This run uses the ASAP7 PDK with modified .lib files. The gates' delay, capacitance and power values were changed, so the results differ from those of the original ASAP7. The other PDK files (.lef, .gds, wire RC) are unchanged.

$ cat config.mk
export PLATFORM = asap7
export DESIGN_NAME = single_cycle_cpu
export DESIGN_NICKNAME = d
export VERILOG_FILES = /design/src/rtl/single_cycle_cpu.sv
export SDC_FILE = /design/constraint.sdc
export NUM_CORES = 1
export LEC_CHECK = 0
export BUFFER_PORTS_ARGS = -buffer_cell BUFx2_ASAP7_75t_R
export CORE_MARGIN = 1
export CORE_UTILIZATION = 50
export CORNER = WC
export CTS_CLUSTER_SIZE = 24
export DETAILED_ROUTE_END_ITERATION = 7
export GPL_TIMING_DRIVEN = 0
export PLACE_DENSITY = 0.67
export RECOVER_POWER = 50
export SLEW_MARGIN = 20
export SYNTH_ARGS = -nofsm -noshare
export SYNTH_HDL_FRONTEND = slang
export SYNTH_SLANG_ARGS = --single-unit
export WC_NLDM_LIB_FILES = /design/modified/asap7sc7p5t_AO_RVT_SS_nldm_211120.lib /design/modified/asap7sc7p5t_INVBUF_RVT_SS_nldm_220122.lib /design/modified/asap7sc7p5t_OA_RVT_SS_nldm_211120.lib /design/modified/asap7sc7p5t_SIMPLE_RVT_SS_nldm_211120.lib /design/modified/asap7sc7p5t_SEQ_RVT_SS_nldm_220123.lib
$ cat constraint.sdc
# times in ps, capacitances in fF
create_clock -name clk -period 3400 [get_ports clk]
set_input_delay 340 -clock clk [delete_from_list [all_inputs] [get_ports clk]]
set_output_delay 340 -clock clk [all_outputs]
set_load 2 [all_outputs]
$ cat src/rtl/single_cycle_cpu.sv
// single_cycle_cpu: 8-bit single-cycle core (decode, regfile, ALU, data memory); define CPU_HALT_EN to make cmd F a sticky halt
module single_cycle_cpu #(
  parameter int DATA_W  = 8,
  parameter int DMEM_AW = 4
) (
  input  logic              clk,
  input  logic              PCReset,
  output logic [7:0]        instr_addr,
  input  logic [15:0]       instr,
  output logic [3:0]        flags,
  input  logic [3:0]        dbg_sel,
  output logic [DATA_W-1:0] dbg_data,
  output logic              halted
);
  localparam int M = DATA_W - 1;
  logic [7:0]        pc_q, pc_d, pc_inc;
  logic [DATA_W-1:0] rf_q [16];
  logic [DATA_W-1:0] mem_q [2**DMEM_AW];
  logic [3:0]        flags_q, flags_d;
  logic [3:0]        cmd, ra, rb, imm4;
  logic [7:0]        imm8;
  logic [DATA_W-1:0] a, b, opb, res;
  logic [DATA_W:0]   sum, diff;
  logic [DMEM_AW-1:0] ea;
  logic              cf, vf, rf_we, fl_we, mem_we, run;
  assign cmd  = instr[15:12];
  assign ra   = instr[11:8];
  assign rb   = instr[7:4];
  assign imm4 = instr[3:0];
  assign imm8 = instr[7:0];
  assign a    = rf_q[ra];
  assign b    = rf_q[rb];
  assign opb  = (cmd == 4'h5) ? DATA_W'(imm8) : b;
  assign sum  = {1'b0, a} + {1'b0, opb};
  assign diff = {1'b0, a} - {1'b0, b};
  assign ea   = DMEM_AW'(b + DATA_W'(imm4));
  assign pc_inc = pc_q + 8'd1;
`ifdef CPU_HALT_EN
  // HALT does not advance the PC; the core then freezes until reset
  logic halted_q;
  assign run    = !halted_q && (cmd != 4'hF);
  assign halted = halted_q;
  // sticky halt flag, cleared only by reset
  always_ff @(posedge clk or posedge PCReset)
    if (PCReset) halted_q <= 1'b0;
    else if (cmd == 4'hF) halted_q <= 1'b1;
`else
  assign run    = 1'b1;
  assign halted = 1'b0;
`endif
  // decode and execute: result, flag values, write enables and next PC
  always_comb begin
    res    = sum[M:0];
    cf     = 1'b0;
    vf     = 1'b0;
    rf_we  = 1'b0;
    fl_we  = 1'b0;
    mem_we = 1'b0;
    pc_d   = pc_inc;
    case (cmd)
      4'h0, 4'h5: begin
        res   = sum[M:0];
        cf    = sum[DATA_W];
        vf    = (a[M] == opb[M]) && (res[M] != a[M]);
        rf_we = 1'b1;
        fl_we = 1'b1;
      end
      4'h1, 4'h7: begin
        res   = diff[M:0];
        cf    = ~diff[DATA_W];
        vf    = (a[M] != b[M]) && (res[M] != a[M]);
        rf_we = (cmd == 4'h1);
        fl_we = 1'b1;
      end
      4'h2: begin res = a & b;  rf_we = 1'b1; fl_we = 1'b1; end
      4'h3: begin res = a | b;  rf_we = 1'b1; fl_we = 1'b1; end
      4'h4: begin res = a ^ b;  rf_we = 1'b1; fl_we = 1'b1; end
      4'h6: begin res = DATA_W'(imm8); rf_we = 1'b1; end
      4'h8: begin res = b << imm4; rf_we = 1'b1; fl_we = 1'b1; end
      4'h9: begin res = b >> imm4; rf_we = 1'b1; fl_we = 1'b1; end
      4'hA: begin res = mem_q[ea]; rf_we = 1'b1; end
      4'hB: mem_we = 1'b1;
      4'hC: pc_d = imm8;
      4'hD: pc_d = flags_q[2] ? imm8 : pc_inc;
      4'hE: pc_d = flags_q[2] ? pc_inc : imm8;
      default: ;
    endcase
    if (!run) begin
      rf_we  = 1'b0;
      fl_we  = 1'b0;
      mem_we = 1'b0;
      pc_d   = pc_q;
    end
  end
  assign flags_d = {res[M], res == '0, cf, vf};
  // architectural state: PC, flags and register file
  always_ff @(posedge clk or posedge PCReset)
    if (PCReset) begin
      pc_q    <= '0;
      flags_q <= '0;
      for (int i = 0; i < 16; i++) rf_q[i] <= '0;
    end else begin
      pc_q <= pc_d;
      if (fl_we) flags_q <= flags_d;
      if (rf_we) rf_q[ra] <= res;
    end
  // data memory: synchronous write, never reset
  always_ff @(posedge clk)
    if (mem_we) mem_q[ea] <= a;
  assign instr_addr = pc_q;
  assign flags      = flags_q;
  assign dbg_data   = rf_q[dbg_sel];
endmodule

$ cat asap7_excerpts/config.mk
# Excerpt of asap7/config.mk
# A value set with ?= is a default, which the design's own settings replace.
export DONT_USE_CELLS          = *x1p*_ASAP7* *xp*_ASAP7*
export DONT_USE_CELLS          += SDF* ICG*
export IO_PLACER_H             ?= M4
export IO_PLACER_V             ?= M5
export PLACE_DENSITY ?= 0.60
export MIN_ROUTING_LAYER       ?= M2
export MIN_CLK_ROUTING_LAYER   ?= M4
export MAX_ROUTING_LAYER       ?= M7
$ cat asap7_excerpts/tech.lef
# Excerpt of asap7/lef/asap7_tech_1x_201209.lef
LAYER M2
  TYPE ROUTING ;
  DIRECTION HORIZONTAL ;
  WIDTH 0.018 ;
  PITCH 0.045 0.036 ;
END M2
LAYER M3
  TYPE ROUTING ;
  DIRECTION VERTICAL ;
  PITCH 0.036 ;
  WIDTH 0.018 ;
END M3
LAYER M4
  TYPE ROUTING ;
  DIRECTION HORIZONTAL ;
  PITCH 0.048 ;
  WIDTH 0.024 ;
END M4
LAYER M5
  TYPE ROUTING ;
  DIRECTION VERTICAL ;
  PITCH 0.048 ;
  WIDTH 0.024 ;
END M5
LAYER M6
  TYPE ROUTING ;
  DIRECTION HORIZONTAL ;
  PITCH 0.064 ;
  WIDTH 0.032 ;
END M6
LAYER M7
  TYPE ROUTING ;
  DIRECTION VERTICAL ;
  PITCH 0.064 ;
  WIDTH 0.032 ;
  TYPE ROUTING ;
  DIRECTION VERTICAL ;
END M7
# Excerpt of asap7/lef/asap7sc7p5t_28_R_1x_220121a.lef
SITE asap7sc7p5t
  CLASS CORE ;
  SIZE 0.054 BY 0.270 ;
END asap7sc7p5t
$ cat asap7_excerpts/setRC.tcl
# Excerpt of asap7/setRC.tcl
# Resistance in kohm and capacitance in fF, per um of wire. Final timing uses extracted values instead.
set_layer_rc -layer M2 -resistance 4.62311E-02 -capacitance 1.84542E-01
set_layer_rc -layer M3 -resistance 3.63251E-02 -capacitance 1.53955E-01
set_layer_rc -layer M4 -resistance 2.03083E-02 -capacitance 1.89434E-01
set_layer_rc -layer M5 -resistance 1.93005E-02 -capacitance 1.71593E-01
set_layer_rc -layer M6 -resistance 1.18619E-02 -capacitance 1.76146E-01
set_layer_rc -layer M7 -resistance 1.25311E-02 -capacitance 1.47030E-01
set_wire_rc -signal -resistance 3.23151E-02 -capacitance 1.73323E-01
set_wire_rc -clock -resistance 5.13971E-02 -capacitance 1.44549E-01
$ cat asap7_excerpts/modified/cells.lib
/* modified .lib: these are not the original PDK's values */
/* Excerpt of the modified library that the flow read. Cells: for some kinds of gate, the type with
   the most total area after synthesis (run 1). Some cells of the worst setup path after layout (run
   1) are included. Some of that path's arcs have their delay table, with only the index points near
   the path's slews and loads. Of an arc's conditions, only those that set its delay on the path are
   kept. The other tables are samples, cut to their first index points. All files have the units and
   conditions of the first. Everything else is left out. */
/* /design/modified/asap7sc7p5t_AO_RVT_SS_nldm_211120.lib (modified) */
library (asap7sc7p5t_AO_RVT_SS_nldm_211120) {
  delay_model : table_lookup;
  capacitive_load_unit (1,ff);
  leakage_power_unit : "1pW";
  time_unit : "1ps";
  voltage_unit : "1V";
  nom_voltage : 0.63;
  lu_table_template (delay_template_7x7_x1) {
    variable_1 : input_net_transition;
    variable_2 : total_output_net_capacitance;
  }
  cell (AO21x1_ASAP7_75t_R) {
    area : 0.08748;
    leakage_power () {
      value : 3159.23;
    }
    pin (Y) {
      direction : output;
      function : "(A1 * A2) + (B)";
    }
    pin (A1) {
      direction : input;
      capacitance : 0.612262;
      rise_capacitance : 0.612262;
      fall_capacitance : 0.603401;
    }
    pin (A2) {
      direction : input;
      capacitance : 0.62862;
      rise_capacitance : 0.628337;
      fall_capacitance : 0.62862;
    }
    pin (B) {
      direction : input;
      capacitance : 0.629678;
      rise_capacitance : 0.625156;
      fall_capacitance : 0.629678;
    }
  }
  cell (AO22x1_ASAP7_75t_R) {
    area : 0.13122;
    pin (Y) {
      direction : output;
      function : "(A1 * A2) + (B1 * B2)";
      timing () {
        related_pin : "A2";
        timing_sense : positive_unate;
        timing_type : combinational;
        when : "(A1 * !B1 * B2)";
        cell_fall (delay_template_7x7_x1) {
          index_1 ("10, 20, 40");
          index_2 ("0.72, 1.44, 2.88");
          values ( \
            "31.2078, 35.2904, 42.1061", \
            "33.1568, 37.2476, 44.065", \
            "37.0381, 41.1022, 47.9258" \
          );
        }
      }
    }
    pin (A1) {
      direction : input;
      capacitance : 0.413424;
      rise_capacitance : 0.413424;
      fall_capacitance : 0.41176;
    }
    pin (A2) {
      direction : input;
      capacitance : 0.453008;
      rise_capacitance : 0.450182;
      fall_capacitance : 0.453008;
    }
    pin (B1) {
      direction : input;
      capacitance : 0.440074;
      rise_capacitance : 0.440074;
      fall_capacitance : 0.434381;
    }
    pin (B2) {
      direction : input;
      capacitance : 0.470503;
      rise_capacitance : 0.470503;
      fall_capacitance : 0.470286;
    }
  }
}
/* /design/modified/asap7sc7p5t_INVBUF_RVT_SS_nldm_220122.lib (modified) */
library (asap7sc7p5t_INVBUF_RVT_SS_nldm_211120) {
  lu_table_template (delay_template_7x7_x1) {
    variable_1 : input_net_transition;
    variable_2 : total_output_net_capacitance;
  }
  cell (BUFx2_ASAP7_75t_R) {
    area : 0.0729;
    leakage_power () {
      value : 3224.89;
    }
    pin (Y) {
      direction : output;
      function : "A";
      timing () {
        related_pin : "A";
        timing_sense : positive_unate;
        timing_type : combinational;
        cell_fall (delay_template_7x7_x1) {
          index_1 ("40, 80, 160");
          index_2 ("5.76, 11.52");
          values ( \
            "50.9389, 64.8599", \
            "62.2959, 76.4393", \
            "77.301, 91.8087" \
          );
        }
      }
    }
    pin (A) {
      direction : input;
      capacitance : 0.51663;
      rise_capacitance : 0.51663;
      fall_capacitance : 0.516502;
    }
  }
  cell (INVx1_ASAP7_75t_R) {
    area : 0.04374;
    leakage_power () {
      value : 1258.74;
    }
    pin (Y) {
      direction : output;
      function : "!A";
      timing () {
        related_pin : "A";
        timing_sense : negative_unate;
        timing_type : combinational;
        cell_fall (delay_template_7x7_x1) {
          index_1 ("20, 40, 80");
          index_2 ("1.44, 2.88, 5.76, 11.52, 23.04");
          values ( \
            "16.0548, 22.5606, 35.5439, 61.4144, 113.02", \
            "21.8862, 29.6895, 42.6614, 68.4743, 119.972", \
            "29.9971, 40.9459, 57.0499, 83.1036, 134.157" \
          );
        }
      }
    }
    pin (A) {
      direction : input;
      capacitance : 0.810272;
      rise_capacitance : 0.810272;
      fall_capacitance : 0.809357;
    }
  }
}
/* /design/modified/asap7sc7p5t_OA_RVT_SS_nldm_211120.lib (modified) */
library (asap7sc7p5t_OA_RVT_SS_nldm_211120) {
  lu_table_template (delay_template_7x7_x1) {
    variable_1 : input_net_transition;
    variable_2 : total_output_net_capacitance;
  }
  power_lut_template (power_template_7x7_x1) {
    variable_1 : input_transition_time;
    variable_2 : total_output_net_capacitance;
  }
  cell (OA21x2_ASAP7_75t_R) {
    area : 0.10206;
    leakage_power () {
      value : 4142.83;
    }
    pin (Y) {
      direction : output;
      function : "(A1 * B) + (A2 * B)";
      internal_power () {
        related_pin : "B";
        when : "(!A1 * A2)";
        rise_power (power_template_7x7_x1) {
          index_1 ("5, 10, 20");
          index_2 ("1.44, 2.88, 5.76");
          values ( \
            "0.0991109, 0.103465, 0.107521", \
            "0.0977242, 0.101925, 0.106051", \
            "0.095382, 0.0991858, 0.103306" \
          );
        }
      }
    }
    pin (A1) {
      direction : input;
      capacitance : 0.733597;
      rise_capacitance : 0.726913;
      fall_capacitance : 0.733597;
    }
    pin (A2) {
      direction : input;
      capacitance : 0.776381;
      rise_capacitance : 0.776381;
      fall_capacitance : 0.775267;
    }
    pin (B) {
      direction : input;
      capacitance : 0.760199;
      rise_capacitance : 0.760199;
      fall_capacitance : 0.751532;
    }
  }
  cell (OA33x2_ASAP7_75t_R) {
    area : 0.1458;
    pin (Y) {
      direction : output;
      function : "(A1 * B1) + (A1 * B2) + (A1 * B3) + (A2 * B1) + (A2 * B2) + (A2 * B3) + (A3 * B1) + (A3 * B2) + (A3 * B3)";
      timing () {
        related_pin : "A1";
        timing_sense : positive_unate;
        timing_type : combinational;
        when : "(!A2 * !A3 * B1 * !B2 * !B3)";
        cell_fall (delay_template_7x7_x1) {
          index_1 ("20, 40, 80");
          index_2 ("2.88, 5.76");
          values ( \
            "64.1136, 74.004", \
            "67.2256, 77.1215", \
            "73.372, 83.2634" \
          );
        }
      }
    }
    pin (A1) {
      direction : input;
      capacitance : 0.679922;
      rise_capacitance : 0.679921;
      fall_capacitance : 0.679922;
    }
    pin (A2) {
      direction : input;
      capacitance : 0.639615;
      rise_capacitance : 0.639615;
      fall_capacitance : 0.63769;
    }
    pin (A3) {
      direction : input;
      capacitance : 0.72787;
      rise_capacitance : 0.72787;
      fall_capacitance : 0.717666;
    }
    pin (B1) {
      direction : input;
      capacitance : 0.725488;
      rise_capacitance : 0.719239;
      fall_capacitance : 0.725488;
    }
    pin (B2) {
      direction : input;
      capacitance : 0.697278;
      rise_capacitance : 0.692229;
      fall_capacitance : 0.697278;
    }
    pin (B3) {
      direction : input;
      capacitance : 0.776889;
      rise_capacitance : 0.776889;
      fall_capacitance : 0.776408;
    }
  }
}
/* /design/modified/asap7sc7p5t_SIMPLE_RVT_SS_nldm_211120.lib (modified) */
library (asap7sc7p5t_SIMPLE_RVT_SS_nldm_211120) {
  lu_table_template (delay_template_7x7_x1) {
    variable_1 : input_net_transition;
    variable_2 : total_output_net_capacitance;
  }
  power_lut_template (power_template_7x7_x1) {
    variable_1 : input_transition_time;
    variable_2 : total_output_net_capacitance;
  }
  cell (AND3x1_ASAP7_75t_R) {
    area : 0.08748;
    leakage_power () {
      value : 2834.66;
    }
    pin (Y) {
      direction : output;
      function : "(A * B * C)";
      timing () {
        related_pin : "B";
        timing_sense : positive_unate;
        timing_type : combinational;
        cell_fall (delay_template_7x7_x1) {
          index_1 ("20, 40, 80");
          index_2 ("0.72, 1.44");
          values ( \
            "30.4312, 35.0117", \
            "37.5297, 42.2345", \
            "46.978, 51.8988" \
          );
        }
      }
    }
    pin (A) {
      direction : input;
      capacitance : 0.680348;
      rise_capacitance : 0.678337;
      fall_capacitance : 0.680348;
    }
    pin (B) {
      direction : input;
      capacitance : 0.633805;
      rise_capacitance : 0.633805;
      fall_capacitance : 0.62246;
    }
    pin (C) {
      direction : input;
      capacitance : 0.632825;
      rise_capacitance : 0.632825;
      fall_capacitance : 0.619288;
    }
  }
  cell (FAx1_ASAP7_75t_R) {
    area : 0.20412;
    pin (CON) {
      direction : output;
      function : "(!A * !B) + (!A * !CI) + (!B * !CI)";
    }
    pin (SN) {
      direction : output;
      function : "(A * B * !CI) + (A * !B * CI) + (!A * B * CI) + (!A * !B * !CI)";
      timing () {
        related_pin : "CON";
        timing_sense : negative_unate;
        timing_type : combinational_rise;
        when : "(!A * !B * CI)";
        cell_rise (delay_template_7x7_x1) {
          index_1 ("80, 160");
          index_2 ("0.72, 1.44");
          values ( \
            "39.0449, 50.3221", \
            "50.4134, 65.7802" \
          );
        }
      }
    }
    pin (A) {
      direction : input;
      capacitance : 2.16903;
      rise_capacitance : 2.16903;
      fall_capacitance : 2.16477;
    }
    pin (B) {
      direction : input;
      capacitance : 2.3733;
      rise_capacitance : 2.37199;
      fall_capacitance : 2.3733;
    }
    pin (CI) {
      direction : input;
      capacitance : 1.80097;
      rise_capacitance : 1.79503;
      fall_capacitance : 1.80097;
    }
  }
  cell (MAJx2_ASAP7_75t_R) {
    area : 0.13122;
    leakage_power () {
      value : 5354.39;
    }
    pin (Y) {
      direction : output;
      function : "(A * B) + (A * C) + (B * C)";
    }
    pin (A) {
      direction : input;
      capacitance : 0.717085;
      rise_capacitance : 0.716716;
      fall_capacitance : 0.717085;
    }
    pin (B) {
      direction : input;
      capacitance : 1.34964;
      rise_capacitance : 1.3388;
      fall_capacitance : 1.34964;
    }
    pin (C) {
      direction : input;
      capacitance : 1.13858;
      rise_capacitance : 1.13858;
      fall_capacitance : 1.13638;
    }
  }
  cell (NAND2x1_ASAP7_75t_R) {
    area : 0.08748;
    leakage_power () {
      value : 2447.76;
    }
    pin (Y) {
      direction : output;
      function : "(!A) + (!B)";
      timing () {
        related_pin : "A";
        timing_sense : negative_unate;
        timing_type : combinational;
        cell_rise (delay_template_7x7_x1) {
          index_1 ("5, 10, 20, 40");
          index_2 ("2.88, 5.76, 11.52");
          values ( \
            "36.5686, 59.7398, 105.871", \
            "38.7414, 61.8719, 107.986", \
            "43.1649, 66.4184, 112.512", \
            "52.6468, 75.441, 121.671" \
          );
        }
      }
      internal_power () {
        related_pin : "B";
        rise_power (power_template_7x7_x1) {
          index_1 ("5, 10");
          index_2 ("0.72, 1.44");
          values ( \
            "0.0990938, 0.102193", \
            "0.095024, 0.098905" \
          );
        }
      }
    }
    pin (A) {
      direction : input;
      capacitance : 0.952646;
      rise_capacitance : 0.952646;
      fall_capacitance : 0.919193;
    }
    pin (B) {
      direction : input;
      capacitance : 0.952177;
      rise_capacitance : 0.952083;
      fall_capacitance : 0.952177;
    }
  }
  cell (NOR2x1_ASAP7_75t_R) {
    area : 0.08748;
    leakage_power () {
      value : 3205.5;
    }
    pin (Y) {
      direction : output;
      function : "(!A * !B)";
      timing () {
        related_pin : "A";
        timing_sense : negative_unate;
        timing_type : combinational;
        cell_rise (delay_template_7x7_x1) {
          index_1 ("5, 10");
          index_2 ("0.72, 1.44");
          values ( \
            "10.8769, 14.5039", \
            "12.1499, 15.8039" \
          );
        }
      }
    }
    pin (A) {
      direction : input;
      capacitance : 1.17526;
      rise_capacitance : 1.14136;
      fall_capacitance : 1.17526;
    }
    pin (B) {
      direction : input;
      capacitance : 1.19457;
      rise_capacitance : 1.19457;
      fall_capacitance : 1.19241;
    }
  }
  cell (OR3x1_ASAP7_75t_R) {
    area : 0.08748;
    leakage_power () {
      value : 2944.26;
    }
    pin (Y) {
      direction : output;
      function : "(A) + (B) + (C)";
    }
    pin (A) {
      direction : input;
      capacitance : 0.593113;
      rise_capacitance : 0.593113;
      fall_capacitance : 0.592314;
    }
    pin (B) {
      direction : input;
      capacitance : 0.551775;
      rise_capacitance : 0.544654;
      fall_capacitance : 0.551775;
    }
    pin (C) {
      direction : input;
      capacitance : 0.552338;
      rise_capacitance : 0.542689;
      fall_capacitance : 0.552338;
    }
  }
  cell (OR5x1_ASAP7_75t_R) {
    area : 0.11664;
    pin (Y) {
      direction : output;
      function : "(A) + (B) + (C) + (D) + (E)";
      timing () {
        related_pin : "B";
        timing_sense : positive_unate;
        timing_type : combinational;
        cell_fall (delay_template_7x7_x1) {
          index_1 ("5, 10, 20");
          index_2 ("1.44, 2.88");
          values ( \
            "95.8032, 110.991", \
            "97.0688, 112.326", \
            "99.4919, 114.692" \
          );
        }
      }
    }
    pin (A) {
      direction : input;
      capacitance : 0.521703;
      rise_capacitance : 0.521703;
      fall_capacitance : 0.519454;
    }
    pin (B) {
      direction : input;
      capacitance : 0.469518;
      rise_capacitance : 0.462783;
      fall_capacitance : 0.469518;
    }
    pin (C) {
      direction : input;
      capacitance : 0.46785;
      rise_capacitance : 0.459082;
      fall_capacitance : 0.46785;
    }
    pin (D) {
      direction : input;
      capacitance : 0.469232;
      rise_capacitance : 0.458905;
      fall_capacitance : 0.469232;
    }
    pin (E) {
      direction : input;
      capacitance : 0.509404;
      rise_capacitance : 0.498009;
      fall_capacitance : 0.509404;
    }
  }
  cell (TIEHIx1_ASAP7_75t_R) {
    area : 0.04374;
    leakage_power () {
      value : 1.99748;
    }
    pin (H) {
      direction : output;
      function : "1";
    }
  }
  cell (XNOR2x2_ASAP7_75t_R) {
    area : 0.16038;
    leakage_power () {
      value : 9347.89;
    }
    pin (Y) {
      direction : output;
      function : "(A * B) + (!A * !B)";
      timing () {
        related_pin : "A";
        timing_sense : positive_unate;
        timing_type : combinational;
        when : "B";
        cell_rise (delay_template_7x7_x1) {
          index_1 ("5, 10, 20");
          index_2 ("1.44, 2.88, 5.76");
          values ( \
            "41.2492, 48.8617, 62.0148", \
            "42.961, 50.5763, 63.7307", \
            "46.335, 53.9363, 67.0948" \
          );
        }
      }
    }
    pin (A) {
      direction : input;
      capacitance : 0.99241;
      rise_capacitance : 0.991515;
      fall_capacitance : 0.99241;
    }
    pin (B) {
      direction : input;
      capacitance : 0.94467;
      rise_capacitance : 0.94467;
      fall_capacitance : 0.851013;
    }
  }
}
/* /design/modified/asap7sc7p5t_SEQ_RVT_SS_nldm_220123.lib (modified) */
library (asap7sc7p5t_SEQ_RVT_SS_nldm_220123) {
  lu_table_template (delay_template_7x7) {
    variable_1 : input_net_transition;
    variable_2 : total_output_net_capacitance;
  }
  power_lut_template (passive_power_template_7x1) {
    variable_1 : input_transition_time;
  }
  cell (DFFASRHQNx1_ASAP7_75t_R) {
    area : 0.37908;
    leakage_power () {
      value : 11252.3;
    }
    pin (QN) {
      direction : output;
      function : "IQN";
      timing () {
        related_pin : "CLK";
        timing_sense : non_unate;
        timing_type : rising_edge;
        cell_rise (delay_template_7x7) {
          index_1 ("5, 10, 20");
          index_2 ("0.72, 1.44");
          values ( \
            "104.067, 115.288", \
            "106.609, 117.85", \
            "111.741, 122.992" \
          );
        }
      }
    }
    pin (CLK) {
      direction : input;
      capacitance : 0.468701;
      rise_capacitance : 0.468701;
      fall_capacitance : 0.468068;
      internal_power () {
        when : "(!D * !RESETN * !SETN * !QN)";
        rise_power (passive_power_template_7x1) {
          index_1 ("5, 10, 20");
          values ( \
            "0.197409, 0.195947, 0.193632" \
          );
        }
      }
    }
    pin (D) {
      direction : input;
      capacitance : 0.570036;
      rise_capacitance : 0.570036;
      fall_capacitance : 0.563428;
    }
    pin (RESETN) {
      direction : input;
      capacitance : 0.760347;
      rise_capacitance : 0.760347;
      fall_capacitance : 0.757151;
    }
    pin (SETN) {
      direction : input;
      capacitance : 1.10852;
      rise_capacitance : 1.10852;
      fall_capacitance : 1.10797;
    }
    ff (IQN,IQNN) {
      clear : "!SETN";
      clocked_on : "CLK";
      next_state : "!D";
      preset : "!RESETN";
    }
  }
}
# results with the modified .lib
The excerpt's cells in the synthesized netlist (run 1)
instances and area
  cell type         number  area (um^2)
  DFFASRHQNx1       140     53.071
  NAND2x1           448     39.191
  OA21x2            321     32.761
  BUFx2             196     14.288
  AO21x1            138     12.072
  OR3x1             106     9.273
  AND3x1            100     8.748
  INVx1             134     5.861
  XNOR2x2           25      4.010
  NOR2x1            44      3.849
  AO22x1            17      2.231
  OA33x2            11      1.604
  MAJx2             11      1.443
  OR5x1             8       0.933
  FAx1              4       0.816
  TIEHIx1           1       0.044
  other types (35)  583     91.052
  total             2287    281.248

Worst setup path after layout (run 1), arc by arc
Extracted parasitics: loads include the wires, and delays are computed at the effective capacitance, not at the whole load.

start of the path
  path type = in2reg
  arrival at the input port = 340.0 ps

arc by arc
  cell type  arc        transitions   input wire delay (ps)  slew at the input (ps)  fanout  load capacitance (fF)  cell delay (ps)  arrival at the output (ps)
  BUFx2      A to Y     rise to rise  0.1                    0.2                     8       9.86                   48.0             388.1
  INVx1      A to Y     rise to fall  2.3                    77.6                    7       5.28                   53.2             443.5
  BUFx2      A to Y     fall to fall  0.2                    64.9                    10      9.58                   65.8             509.6
  AO21x1     A2 to Y    fall to fall  3.0                    58.5                    2       3.30                   45.8             558.4
  AO22x1     A2 to Y    fall to fall  0.7                    35.1                    2       1.57                   40.7             599.7
  OA33x2     A1 to Y    fall to fall  0.2                    21.2                    6       5.76                   73.2             673.2
  INVx1      A to Y     fall to rise  1.9                    45.1                    8       10.20                  78.7             753.8
  BUFx2      A to Y     rise to rise  0.5                    146.2                   10      15.23                  100.5            854.8
  FAx1       B to CON   rise to fall  1.3                    116.5                   4       4.23                   97.8             953.9
  FAx1       CON to SN  fall to rise  0.0                    125.7                   1       0.66                   44.3             998.3
  BUFx2      A to Y     rise to rise  0.1                    76.4                    8       7.62                   64.0             1062.4
  INVx1      A to Y     rise to fall  2.9                    62.4                    9       7.92                   59.9             1125.2
  BUFx2      A to Y     fall to fall  0.5                    85.5                    10      10.39                  73.4             1199.0
  BUFx2      A to Y     fall to fall  3.3                    63.0                    10      10.18                  66.3             1268.7
  AND3x1     B to Y     fall to fall  2.8                    61.8                    1       0.55                   41.5             1313.0
  OR5x1      B to Y     fall to fall  0.0                    14.3                    1       2.35                   107.5            1420.5
  AO31x2     A1 to Y    fall to fall  0.6                    63.3                    2       2.83                   34.8             1455.9
  NAND2x1    A to Y     fall to rise  0.7                    18.3                    7       9.69                   94.5             1551.2
  BUFx3      A to Y     rise to rise  5.7                    195.3                   10      11.01                  80.2             1637.2
  OA21x2     A1 to Y    rise to rise  4.9                    64.3                    1       0.81                   40.0             1682.0

end of the path
  arrival time = 1682.1 ps
  data required time = 3476.0 ps
  slack = 1793.9 ps

# results with the modified .lib
==> results.cfg, run 1 <==
[clock_tree]
holdBufCountCts = 0
cts_made_buffers = 18
postCtsSetupRepairBufs = 0
cts.repair.resized = 0
worst_skew_late_latency_ps = 133
number_of_buffers_on_the_longest_clock_path = 3
cts_tree = built
clock_tree.htree_level_count = 1
clk_transition_reported_paths_ps = 24
clock-sinks = 268
ctsRootBufferMaster = BUFx8_ASAP7_75t_R

[timing]
setup_violations = 0
slew_headroom_pct = -9.95
tightestPinTransition_ps = 352
grt_setup_unrepaired = no
finalMaxSlewViolations = 29
report.final.hold_viol_count = 0
worst_hold_slack_ps = 127
period_minus_ws_final_ps = 1606
final_setup_tns_ps = 0
period_utilization_pct = 47.2
skew_ps = 19.2
max_clock_freq_ghz = 0.623

[power]
seqPwrFrac_pct = 37.9
power_switching_share_pct = 44.4
peakVddDrop_mv = 0.389
p_switching_w = 0.000168
power_frac_clock_pct = 13.8
power.static_leakage_nw = 6830
combinationalPowerShare_pct = 48.3
power.density_nw_per_um2 = 1260
power.internal_w = 0.000204

[die]
fp.coreArea_um2 = 556
io-pin-count = 43
start_util_pct = 50.6
die_h_um = 25.7
die_area_um2 = 661
die_w_um = 25.7
rows = 87

[critical_path]
critical_path.slowest_cell = FAx1_ASAP7_75t_R
crit_path_end_kind = flop
start_kind = input pin
timing.critical_path.fanout_max = 10
critical_path.reg2reg.startpoint = rf_q[64]
critical_path.n_buffers_inverters = 10
timing.critical_path.mode_cell = BUFx2_ASAP7_75t_R
ff2ff_path_depth = 17
crit_chain = BUFx2 > INVx1 > BUFx2 > AO21x1 > AO22x1 > OA33x2 > INVx1 > BUFx2 > FAx1 > BUFx2 > INVx1 > BUFx2 > BUFx2 > AND3x1 > OR5x1 > AO31x2 > NAND2x1 > BUFx3 > OA21x2
register_to_register_setup_slack_ps = 1955
critPathArrivalTime_ps = 1682
highest_cell_delay_on_the_worst_timing_path_ps = 142
cp_data_required_time_ps = 3476
cpLargestDelayFamily = buffers and inverters
r2r_end = rf_q[112]
category_of_the_critical_setup_timing_path = in -> reg

[outcome]
status = complete, but fails checks
failed_checks = max-slew violations

[run]
maxCapViolCount = 0

[drt]
drc = 0
detail-route-antenna-nets = 0
vias = 23137
drtIter0Drc = 555
first_pass_iters = 7
route.detailed.vias_per_inst = 8.67
wire_per_inst_um = 3.17
routed_wl_um = 8460

[layout]
synthToLayoutAreaGrowth_pct = 7.22
multi_input_gate_area_in_the_final_layout_um2 = 168
layout_cell_share_with_drive_strength_beyond_1_pct = 38.1
instances_no_fill = 2668
area.sequential_um2 = 90.4
num_antenna_cells = 0
finalNetCount = 2508
fill_cells = 2993
final_area_um2 = 302

[yosys]
synth_area_leader_cell = DFFASRHQNx1_ASAP7_75t_R
warnings_from_yosys = 1
synth_area_leaders = DFFASRHQNx1_ASAP7_75t_R 19%, NAND2x1_ASAP7_75t_R 14%, DFFHQNx1_ASAP7_75t_R 13%
synth.yosys.seq_area_share_pct = 32.1
netlist-cell-type-count = 51
synthCells = 2287
postSynthRegisterBits = 268
synth_top_area_share_pct = 18.9
syn_area_um2 = 281
synthArstFlopShare_pct = 52.2
syn-mean-instance-area_um2 = 0.123
postSynth.topFlopCell = DFFASRHQNx1_ASAP7_75t_R

[placement]
dpl_cell_area_um2 = 296
numPlacedInstances = 2636
port-buffer-count = 32
dp_hpwl_um = 6450
routabilityCongestion = 0.650

[global_route]
gr-total-overflow = 0
first_global_vias = 19836
grt_start_max_net_pins = 33
groute.usage.overall_pct = 14.8
grt_first_pass_wirelength_um = 12100

[min_path]
hold_path_end = mem_q[3][5]
whs_path_depth = 2
timing.hold.worst.class = reg -> reg
hp-start = mem_q[3][5]
==> synthesized netlist by cell type (all sizes together) (4+ instances only) <==
cell and instances:
AO22 18, AO221 11, AOI221 11, XNOR2 25
FA 4, DFFASRHQN 140, NAND3 4, OA33 11
OR2 22, AO222 4, NOR2 44, OAI22 11
DFFHQN 128, OR5 8, AO21 138, AND3 100
AOI211 8, BUF 217, INV 136, OR4 14
AOI22 17, MAJ 11, OA211 155, AO32 4
OA21 321, AND4 11, OR3 106, OAI21 22
OA22 6, NAND2 449, AND2 92, AOI21 19
==> metrics by stage <==
stage               util [%]  power (W)  setup slack [ps]
detailed placement      53.3   0.000324              1775
global placement        53.0   0.000323              1780
floorplan                  -   0.000292              1971
global route            54.3   0.000389              1790
CTS                     54.5   0.000376              1902
finish                  54.3   0.000379              1794
==> cells by family (layout without fill, tap and decap cells) <==
group	after synthesis	in the layout	synth area share (%)
buffers and inverters	353	421	8.05
AO/OA/AOI/OAI	766	766	30.3
flip-flops	268	268	32.1
XOR/XNOR	28	28	1.60
adder cells (fa/ha/maj)	15	15	0.804
AND/OR/NAND/NOR	855	855	27.1
other	2	141	0.0311
==> worst max-delay path by stage <==
stage,start,end,slack [ps],depth (start not counted)
3_5_place_dp,instr[4],rf_q[112],1775,18
2_1_floorplan,instr[4],rf_q[11],1971,19
6_report,instr[4],rf_q[112],1794,19
5_1_grt,instr[4],rf_q[112],1790,19
3_3_place_gp,instr[4],rf_q[16],1780,18
4_1_cts,instr[4],rf_q[112],1902,18
==> registers in the layout, summed over array words and instances (netlist names) <==
name / cells
mem_q: 128
flags: 4
instr_addr: 8
rf_q: 128
==> final cells by class <==
class                   count  share of cell area [%]
multi-input cells        1664                    55.8
flip-flops and latches    268                    30.0
plain buffers             217                    5.45
tie cells                 141                    2.05
inverters                 136                    1.98
clock buffers              20                    1.83
well taps                 174                    1.68
repair buffers             36                   0.870
clock inverters            12                   0.406
==> layer usage <==
layer | track usage [%] | share of wire [%] | vias to the layer above | wire [µm]
M7 | 0 | 0 | - | 0
M2 | 33.6 | 34 | 12873 | 2880
M1 | - | - | 8159 | -
M5 | 3.11 | 3.2 | 4 | 274
M3 | 31.9 | 51 | 1913 | 4310
M6 | 0 | 0.047 | 0 | 4
M4 | 3.07 | 12 | 188 | 988
==> tightest hold or removal path: stages (launching register included) <==
cell and delay, ps:
DFFHQNx1_ASAP7_75t_R 109, NAND2x1_ASAP7_75t_R 24, OA21x2_ASAP7_75t_R 24
==> cells in the final DEF (no fill, tap or decap), types with 4 or more instances in the layout <==
| master | count |
|---|---|
| AND2x2_ASAP7_75t_R | 89 |
| AND3x1_ASAP7_75t_R | 100 |
| AND4x1_ASAP7_75t_R | 11 |
| AO21x1_ASAP7_75t_R | 138 |
| AO221x1_ASAP7_75t_R | 11 |
| AO222x2_ASAP7_75t_R | 4 |
| AO22x1_ASAP7_75t_R | 17 |
| AO32x1_ASAP7_75t_R | 4 |
| AOI211x1_ASAP7_75t_R | 8 |
| AOI21x1_ASAP7_75t_R | 19 |
| AOI221x1_ASAP7_75t_R | 11 |
| AOI22x1_ASAP7_75t_R | 17 |
| BUFx16f_ASAP7_75t_R | 15 |
| BUFx2_ASAP7_75t_R | 235 |
| BUFx3_ASAP7_75t_R | 14 |
| DFFASRHQNx1_ASAP7_75t_R | 140 |
| DFFHQNx1_ASAP7_75t_R | 128 |
| FAx1_ASAP7_75t_R | 4 |
| INVx1_ASAP7_75t_R | 135 |
| INVx2_ASAP7_75t_R | 4 |
| MAJx2_ASAP7_75t_R | 11 |
| NAND2x1_ASAP7_75t_R | 448 |
| NOR2x1_ASAP7_75t_R | 44 |
| OA211x2_ASAP7_75t_R | 155 |
| OA21x2_ASAP7_75t_R | 321 |
| OA22x2_ASAP7_75t_R | 6 |
| OA33x2_ASAP7_75t_R | 11 |
| OAI21x1_ASAP7_75t_R | 22 |
| OAI22x1_ASAP7_75t_R | 11 |
| OR2x2_ASAP7_75t_R | 22 |
| OR3x1_ASAP7_75t_R | 106 |
| OR4x1_ASAP7_75t_R | 14 |
| OR5x1_ASAP7_75t_R | 8 |
| TIEHIx1_ASAP7_75t_R | 140 |
| XNOR2x2_ASAP7_75t_R | 25 |
==> power groups by stage <==
stage / clock network [W] / registers, W / logic, W
6_report: 0.0000522 / 0.000144 / 0.000183
5_1_grt: 0.0000547 / 0.000145 / 0.000189
4_1_cts: 0.0000523 / 0.000143 / 0.000181
3_5_place_dp: 0 / 0.000144 / 0.000180
3_3_place_gp: 0 / 0.000145 / 0.000178
2_1_floorplan: 0 / 0.000139 / 0.000153
No activity file was read; power rests on OpenSTA's default activity.
==> run 2, diff against run 1 <==
--- a/config.mk
+++ b/config.mk
@@ -5,6 +5,7 @@
 export SDC_FILE = /design/constraint.sdc
 export NUM_CORES = 1
 export LEC_CHECK = 0
+export ABC_AREA = 1
 export BUFFER_PORTS_ARGS = -buffer_cell BUFx2_ASAP7_75t_R
 export CORE_MARGIN = 1
 export CORE_UTILIZATION = 50
==> constraint.sdc (replaced) <==
# times in ps, capacitances in fF
create_clock -name clk -period 1604 [get_ports clk]
set_input_delay 160.4 -clock clk [delete_from_list [all_inputs] [get_ports clk]]
set_output_delay 160.4 -clock clk [all_outputs]
set_load 2 [all_outputs]
# results with the modified .lib
==> run 2 against run 1 <==
Effect of this change: the flow now finishes without violations; clock power is 140% higher; via count rose by 2.3%; global-route usage fell by 0.17 points; synthesized cell count rose by 7.5%; final area rose by 6.0%; utilization shrank 0.27 points; sequential power rose by 110%; sequential share of layout area is 1.7 points lower; area after synthesis rose by 6.1%.
==> results.cfg, run 2 <==
[critical_path]
register_to_register_setup_slack_ps = 445
r2r_end = rf_q[7]
critical_path.reg2reg.startpoint = rf_q[98]
crit_path_end_kind = flop
ff2ff_path_depth = 23
critPathArrivalTime_ps = 1237
timing.critical_path.fanout_max = 10
category_of_the_critical_setup_timing_path = reg -> reg
start_kind = flop
cp_data_required_time_ps = 1682
startpoint = rf_q[98]

[yosys]
yosys.cell_count.top_type = NOR2x1_ASAP7_75t_R
synth_top_area_share_pct = 17.8
syn_area_um2 = 298
syn-mean-instance-area_um2 = 0.121
synth_area_leader_cell = DFFASRHQNx1_ASAP7_75t_R
synthArstFlopShare_pct = 52.2
netlist-cell-type-count = 45
postSynthRegisterBits = 268
synth.yosys.seq_area_share_pct = 30.3
postSynth.topFlopCell = DFFASRHQNx1_ASAP7_75t_R
warnings_from_yosys = 1
ys_top_cells_by_count = 469 x NOR2x1_ASAP7_75t_R, 441 x AO21x1_ASAP7_75t_R, 236 x AOI21x1_ASAP7_75t_R
synthCells = 2459
synth_area_leaders = DFFASRHQNx1_ASAP7_75t_R 18%, NOR2x1_ASAP7_75t_R 14%, AO21x1_ASAP7_75t_R 13%

[clock_tree]
number_of_buffers_on_the_longest_clock_path = 3
ctsRootBufferMaster = BUFx8_ASAP7_75t_R
clock-sinks = 268
postCtsSetupRepairBufs = 0
cts_tree = built
holdBufCountCts = 0
cts_made_buffers = 19
worst_skew_late_latency_ps = 129
cts.repair.resized = 0
clk_transition_reported_paths_ps = 24
clock_tree.htree_level_count = 1

[drt]
wire_per_inst_um = 3.06
m3_wire_len_um = 4320
first_pass_iters = 4
vias = 23662
m4_wirelength_um = 1070
drtIter0Drc = 408
routed_wl_um = 8700
detail-route-antenna-nets = 0
drc = 0
route.detailed.vias_per_inst = 8.32
m2Wirelength_um = 3030

[timing]
max_clock_freq_ghz = 0.863
finalMaxSlewViolations = 0
slew_headroom_pct = 26.2
report.final.hold_viol_count = 0
tightestPinTransition_ps = 236
period_minus_ws_final_ps = 1159
period_utilization_pct = 72.2
skew_ps = 14.0
grt_setup_unrepaired = no
worst_hold_slack_ps = 37.6
final_setup_tns_ps = 0
setup_violations = 0

[global_route]
globalRoutem2Util_pct = 33.8
groute.usage.overall_pct = 14.6
gr-total-overflow = 0
first_global_vias = 20703
grt_first_pass_wirelength_um = 12600
grtUsagem3_pct = 30.7
grtUsagem4_pct = 3.42
grt_start_max_net_pins = 32
grt.busiest_layer = M2

[die]
die_h_um = 26.4
io-pin-count = 43
start_util_pct = 50.4
rows = 90
die_w_um = 26.4
die_area_um2 = 699
fp.coreArea_um2 = 592

[power]
seqPwrFrac_pct = 37.6
peakVddDrop_mv = 0.832
power.static_leakage_nw = 6980
power.density_nw_per_um2 = 2480
combinationalPowerShare_pct = 46.7
p_switching_w = 0.000367
power_switching_share_pct = 46.3
power.internal_w = 0.000419
power_frac_clock_pct = 15.7

[layout]
layout_cell_share_with_drive_strength_beyond_1_pct = 16.3
final_core_occ_pct = 54.0
layout.cells.most_common_list = 476 x NOR2x1_ASAP7_75t_R, 441 x AO21x1_ASAP7_75t_R, 236 x AOI21x1_ASAP7_75t_R
multi_input_gate_area_in_the_final_layout_um2 = 180
layout.cells.most_common = NOR2x1_ASAP7_75t_R
synthToLayoutAreaGrowth_pct = 7.10
finalNetCount = 2678
fill_cells = 3155
area.sequential_um2 = 90.4
final_area_um2 = 320
num_antenna_cells = 0
instances_no_fill = 2845

[outcome]
status = finished, final reports clean

[min_path]
timing.hold.worst.class = in -> async

[placement]
numPlacedInstances = 2811
dp_hpwl_um = 6540
port-buffer-count = 28
routabilityCongestion = 0.651
dpl_cell_area_um2 = 313

[run]
maxCapViolCount = 0
[run 2: layout make-up]
type                    count  share of cell area, %
multi-input cells        1787                   56.2
flip-flops and latches    268                   28.3
plain buffers             189                   5.61
inverters                 213                   3.05
clock buffers              26                   2.29
tie cells                 141                   1.93
well taps                 180                   1.64
repair buffers             33                  0.753
clock inverters             8                  0.237
[run 2: worst max path at each step]
stage / to / slack [ps] / cells past startpoint
4_1_cts: rf_q[7] / 503 / 23
3_3_place_gp: rf_q[23] / 403 / 25
2_1_floorplan: rf_q[71] / 563 / 25
6_report: rf_q[7] / 445 / 23
3_5_place_dp: rf_q[7] / 393 / 25
5_1_grt: rf_q[7] / 406 / 23
[run 2: worst max-delay path, stage by stage (launching register included)]
cell	delay [ps]
DFFASRHQNx1_ASAP7_75t_R	171
NOR2x1_ASAP7_75t_R	38
OAI21x1_ASAP7_75t_R	22
NAND2x1_ASAP7_75t_R	27
AOI22x1_ASAP7_75t_R	95
INVx1_ASAP7_75t_R	76
NOR2x1_ASAP7_75t_R	33
NOR2x1_ASAP7_75t_R	49
OAI21x1_ASAP7_75t_R	35
NOR2x1_ASAP7_75t_R	32
OAI21x1_ASAP7_75t_R	27
AO21x1_ASAP7_75t_R	26
AO21x1_ASAP7_75t_R	23
BUFx2_ASAP7_75t_R	37
FAx1_ASAP7_75t_R	103
OAI22x1_ASAP7_75t_R	40
AOI21x1_ASAP7_75t_R	22
OAI21x1_ASAP7_75t_R	18
NOR2x1_ASAP7_75t_R	19
OAI21x1_ASAP7_75t_R	14
NOR2x1_ASAP7_75t_R	25
NAND2x2_ASAP7_75t_R	67
BUFx6f_ASAP7_75t_R	54
AO21x1_ASAP7_75t_R	28
[run 2: kinds of logic after synthesis]
family,after synthesis,synth area share [%]
adders and majority gates,5,0.318
DFF,268,30.3
buffers and inverters,402,9.34
AOI/OAI and AO/OA,1030,36.4
other,2,0.0293
xor gates and xnor gates,3,0.161
and+or+nand+nor,749,23.5
[run 2: power by group through the flow]
stage	clock network [W]	registers, W	logic (W)
floorplan	0	0.000291	0.000322
global placement	0	0.000301	0.000362
detailed placement	0	0.000300	0.000367
CTS	0.000125	0.000297	0.000369
global route	0.000130	0.000301	0.000385
finish	0.000124	0.000298	0.000371
[run 2: per-layer routing]
layer | vias up | part of all wire, %
M1 | 8430 | -
M2 | 13089 | 35
M3 | 1894 | 50
M4 | 235 | 12
M5 | 10 | 3.1
M6 | 4 | 0.069
M7 | - | 0.057
[run 2: per-stage QoR]
stage                     setup slack [ps]  total power (W)
after global placement                 403         0.000663
final                                  445         0.000793
after global routing                   406         0.000817
after detailed placement               393         0.000668
after floorplan                        563         0.000613
after CTS                              503         0.000791
==> run 3, diff against run 2 <==
--- a/config.mk
+++ b/config.mk
@@ -5,7 +5,7 @@
 export SDC_FILE = /design/constraint.sdc
 export NUM_CORES = 1
 export LEC_CHECK = 0
-export ABC_AREA = 1
+export ABC_AREA = 0
 export BUFFER_PORTS_ARGS = -buffer_cell BUFx2_ASAP7_75t_R
 export CORE_MARGIN = 1
 export CORE_UTILIZATION = 50
==> constraint.sdc (replaced) <==
# times in ps, capacitances in fF
create_clock -name clk -period 1155 [get_ports clk]
set_input_delay 115.5 -clock clk [delete_from_list [all_inputs] [get_ports clk]]
set_output_delay 115.5 -clock clk [all_outputs]
set_load 2 [all_outputs]
# results with the modified .lib
==> run 3 against run 2 <==
Effect of this change: sequential power is 39% higher; total power is 40% higher; non-clock buffer count is 59 higher; first-iteration DRC count is 62% higher; final area is 4.8% lower; flip-flop and latch count stayed put; critical endpoint is now rf_q[31]; largest cell class unchanged; highest routed layer is now M6.
==> results.cfg, run 3 (same netlist as run 1, synthesis figures left out) <==
[clock_tree]
worst_skew_late_latency_ps = 129
number_of_buffers_on_the_longest_clock_path = 3
ctsRootBufferMaster = BUFx8_ASAP7_75t_R
clk_transition_reported_paths_ps = 22
cts_tree = built
clock_tree.htree_level_count = 1
cts_made_buffers = 18
clock-sinks = 268

[drt]
m3_wire_len_um = 4210
vias = 23549
detail-route-antenna-nets = 0
routed_wl_um = 8420
m2Wirelength_um = 2920
route.detailed.vias_per_inst = 8.73
m4_wirelength_um = 1040
drc = 0
first_pass_iters = 4
wire_per_inst_um = 3.12
drtIter0Drc = 662

[layout]
layout.cells.most_common_list = 447 x NAND2x1_ASAP7_75t_R, 321 x OA21x2_ASAP7_75t_R, 253 x BUFx2_ASAP7_75t_R
synthToLayoutAreaGrowth_pct = 8.17
layout_cell_share_with_drive_strength_beyond_1_pct = 39.0
area.sequential_um2 = 90.4
final_core_occ_pct = 54.8
finalNetCount = 2536
layout.cells.most_common = NAND2x1_ASAP7_75t_R
multi_input_gate_area_in_the_final_layout_um2 = 168
num_antenna_cells = 0
fill_cells = 2998

[die]
die_w_um = 25.7
start_util_pct = 50.6
rows = 87
fp.coreArea_um2 = 556
die_area_um2 = 661
io-pin-count = 43
die_h_um = 25.7

[min_path]
hp-start = instr[3]
timing.hold.worst.class = in -> reg
whs_path_depth = 2
hold_path_end = instr_addr[3]

[critical_path]
timing.critical_path.fanout_max = 10
register_to_register_setup_slack_ps = 25
critical_path.n_buffers_inverters = 8
critPathArrivalTime_ps = 1217
start_kind = input pin
ff2ff_path_depth = 16
cp_data_required_time_ps = 1233
crit_path_end_kind = flop
timing.critical_path.mode_cell = BUFx2_ASAP7_75t_R
category_of_the_critical_setup_timing_path = in -> reg
critical_path.slowest_cell = FAx1_ASAP7_75t_R
r2r_end = rf_q[11]
cpLargestDelayFamily = buffers and inverters
critical_path.reg2reg.startpoint = rf_q[112]
crit_chain = BUFx3 > BUFx2 > BUFx3 > BUFx2 > BUFx2 > OA211x2 > AO21x1 > OA211x2 > AO21x1 > BUFx2 > BUFx2 > FAx1 > OA222x2 > OA211x2 > OA21x2 > NAND3x1 > BUFx3 > OA21x2
highest_cell_delay_on_the_worst_timing_path_ps = 109

[global_route]
first_global_vias = 19992
grt_start_max_net_pins = 33
grt_first_pass_wirelength_um = 12200
groute.usage.overall_pct = 14.8
gr-total-overflow = 0

[timing]
finalMaxSlewViolations = 0
period_minus_ws_final_ps = 1140
report.final.hold_viol_count = 0
max_clock_freq_ghz = 0.878
slew_headroom_pct = 6.09
grt_setup_unrepaired = no
skew_ps = 15.8
period_utilization_pct = 98.7
tightestPinTransition_ps = 301
setup_violations = 0
worst_hold_slack_ps = 34.6

[power]
power.density_nw_per_um2 = 3640
peakVddDrop_mv = 1.21
power.static_leakage_nw = 6920

[placement]
port-buffer-count = 32
dp_hpwl_um = 6400
routabilityCongestion = 0.634

[run]
maxCapViolCount = 0

[outcome]
status = finished, final reports clean
-- run 3: changes by cell type in the layout (fill, tap and decap cells not counted), moves of 51 or more --
cell	before	now
AND3x1_ASAP7_75t_R	49	100
NAND2x1_ASAP7_75t_R	120	447
OA21x2_ASAP7_75t_R	94	321
NOR2x1_ASAP7_75t_R	476	44
AND2x2_ASAP7_75t_R	18	89
AOI21x1_ASAP7_75t_R	236	19
OAI21x1_ASAP7_75t_R	175	22
AO21x1_ASAP7_75t_R	441	138
OR3x1_ASAP7_75t_R	21	105
INVx1_ASAP7_75t_R	202	132
BUFx2_ASAP7_75t_R	149	253
OA211x2_ASAP7_75t_R	1	155
-- run 3: cell type report --
| cell class | instances | area share, % |
|---|---|---|
| buffer | 215 | 5.43 |
| clock buffer | 23 | 1.92 |
| clock inverter | 9 | 0.278 |
| inverter | 136 | 1.99 |
| multi-input combinational | 1664 | 55.3 |
| sequential | 268 | 29.7 |
| tap | 174 | 1.67 |
| tie | 141 | 2.03 |
| timing repair buffer | 66 | 1.67 |
-- run 3: power by group --
group          total [W]  switching, W  internal, W
Sequential      0.000415     0.0000918     0.000321
Combinational   0.000544      0.000316     0.000223
Clock           0.000150     0.0000856    0.0000639
Total            0.00111      0.000493     0.000608
-- run 3: layer usage --
| metal | vias up | share of wire (%) | GRT usage (%) |
|---|---|---|---|
| M7 | - | 0 | 0 |
| M6 | 0 | 0.024 | 0 |
| M5 | 2 | 2.8 | 2.75 |
| M4 | 170 | 12 | 2.60 |
| M3 | 2056 | 50 | 31.4 |
| M2 | 13107 | 35 | 34.7 |
| M1 | 8214 | - | - |
-- run 3: repair_timing --
| action | CTS | global route |
|---|---|---|
| endpoints found under the setup margin | 258 | 18 |
| hold endpoints to repair | 21 | 0 |
| pin swaps | 3 | 1 |
| resized for setup | 7 | 2 |
| setup buffers | 24 | 5 |
| hold buffers | 1 | 0 |
-- run 3: per-stage QoR --
step	area (µm²)	setup TNS (ps)	power, W	cells	setup WS [ps]
global route	304	0	0.00114	2696	1.53
detailed placement	296	-27514	0.000940	2636	-192
floorplan	287	0	0.000848	2426	1.40
CTS	305	0	0.00110	2691	29.1
finish	304	0	0.00111	2696	15.5
global placement	295	-26563	0.000937	2632	-186
-- run 3: worst max path at each step --
| stage | startpoint | endpoint | slack [ps] | depth (start not counted) |
|---|---|---|---|---|
| 2_1_floorplan | instr[4] | rf_q[13] | 1 | 19 |
| 3_3_place_gp | instr[6] | rf_q[24] | -186 | 17 |
| 3_5_place_dp | instr[6] | rf_q[24] | -192 | 17 |
| 4_1_cts | rf_q[112] | rf_q[27] | 29 | 16 |
| 5_1_grt | rf_q[112] | rf_q[11] | 2 | 16 |
| 6_report | instr[9] | rf_q[31] | 15 | 18 |
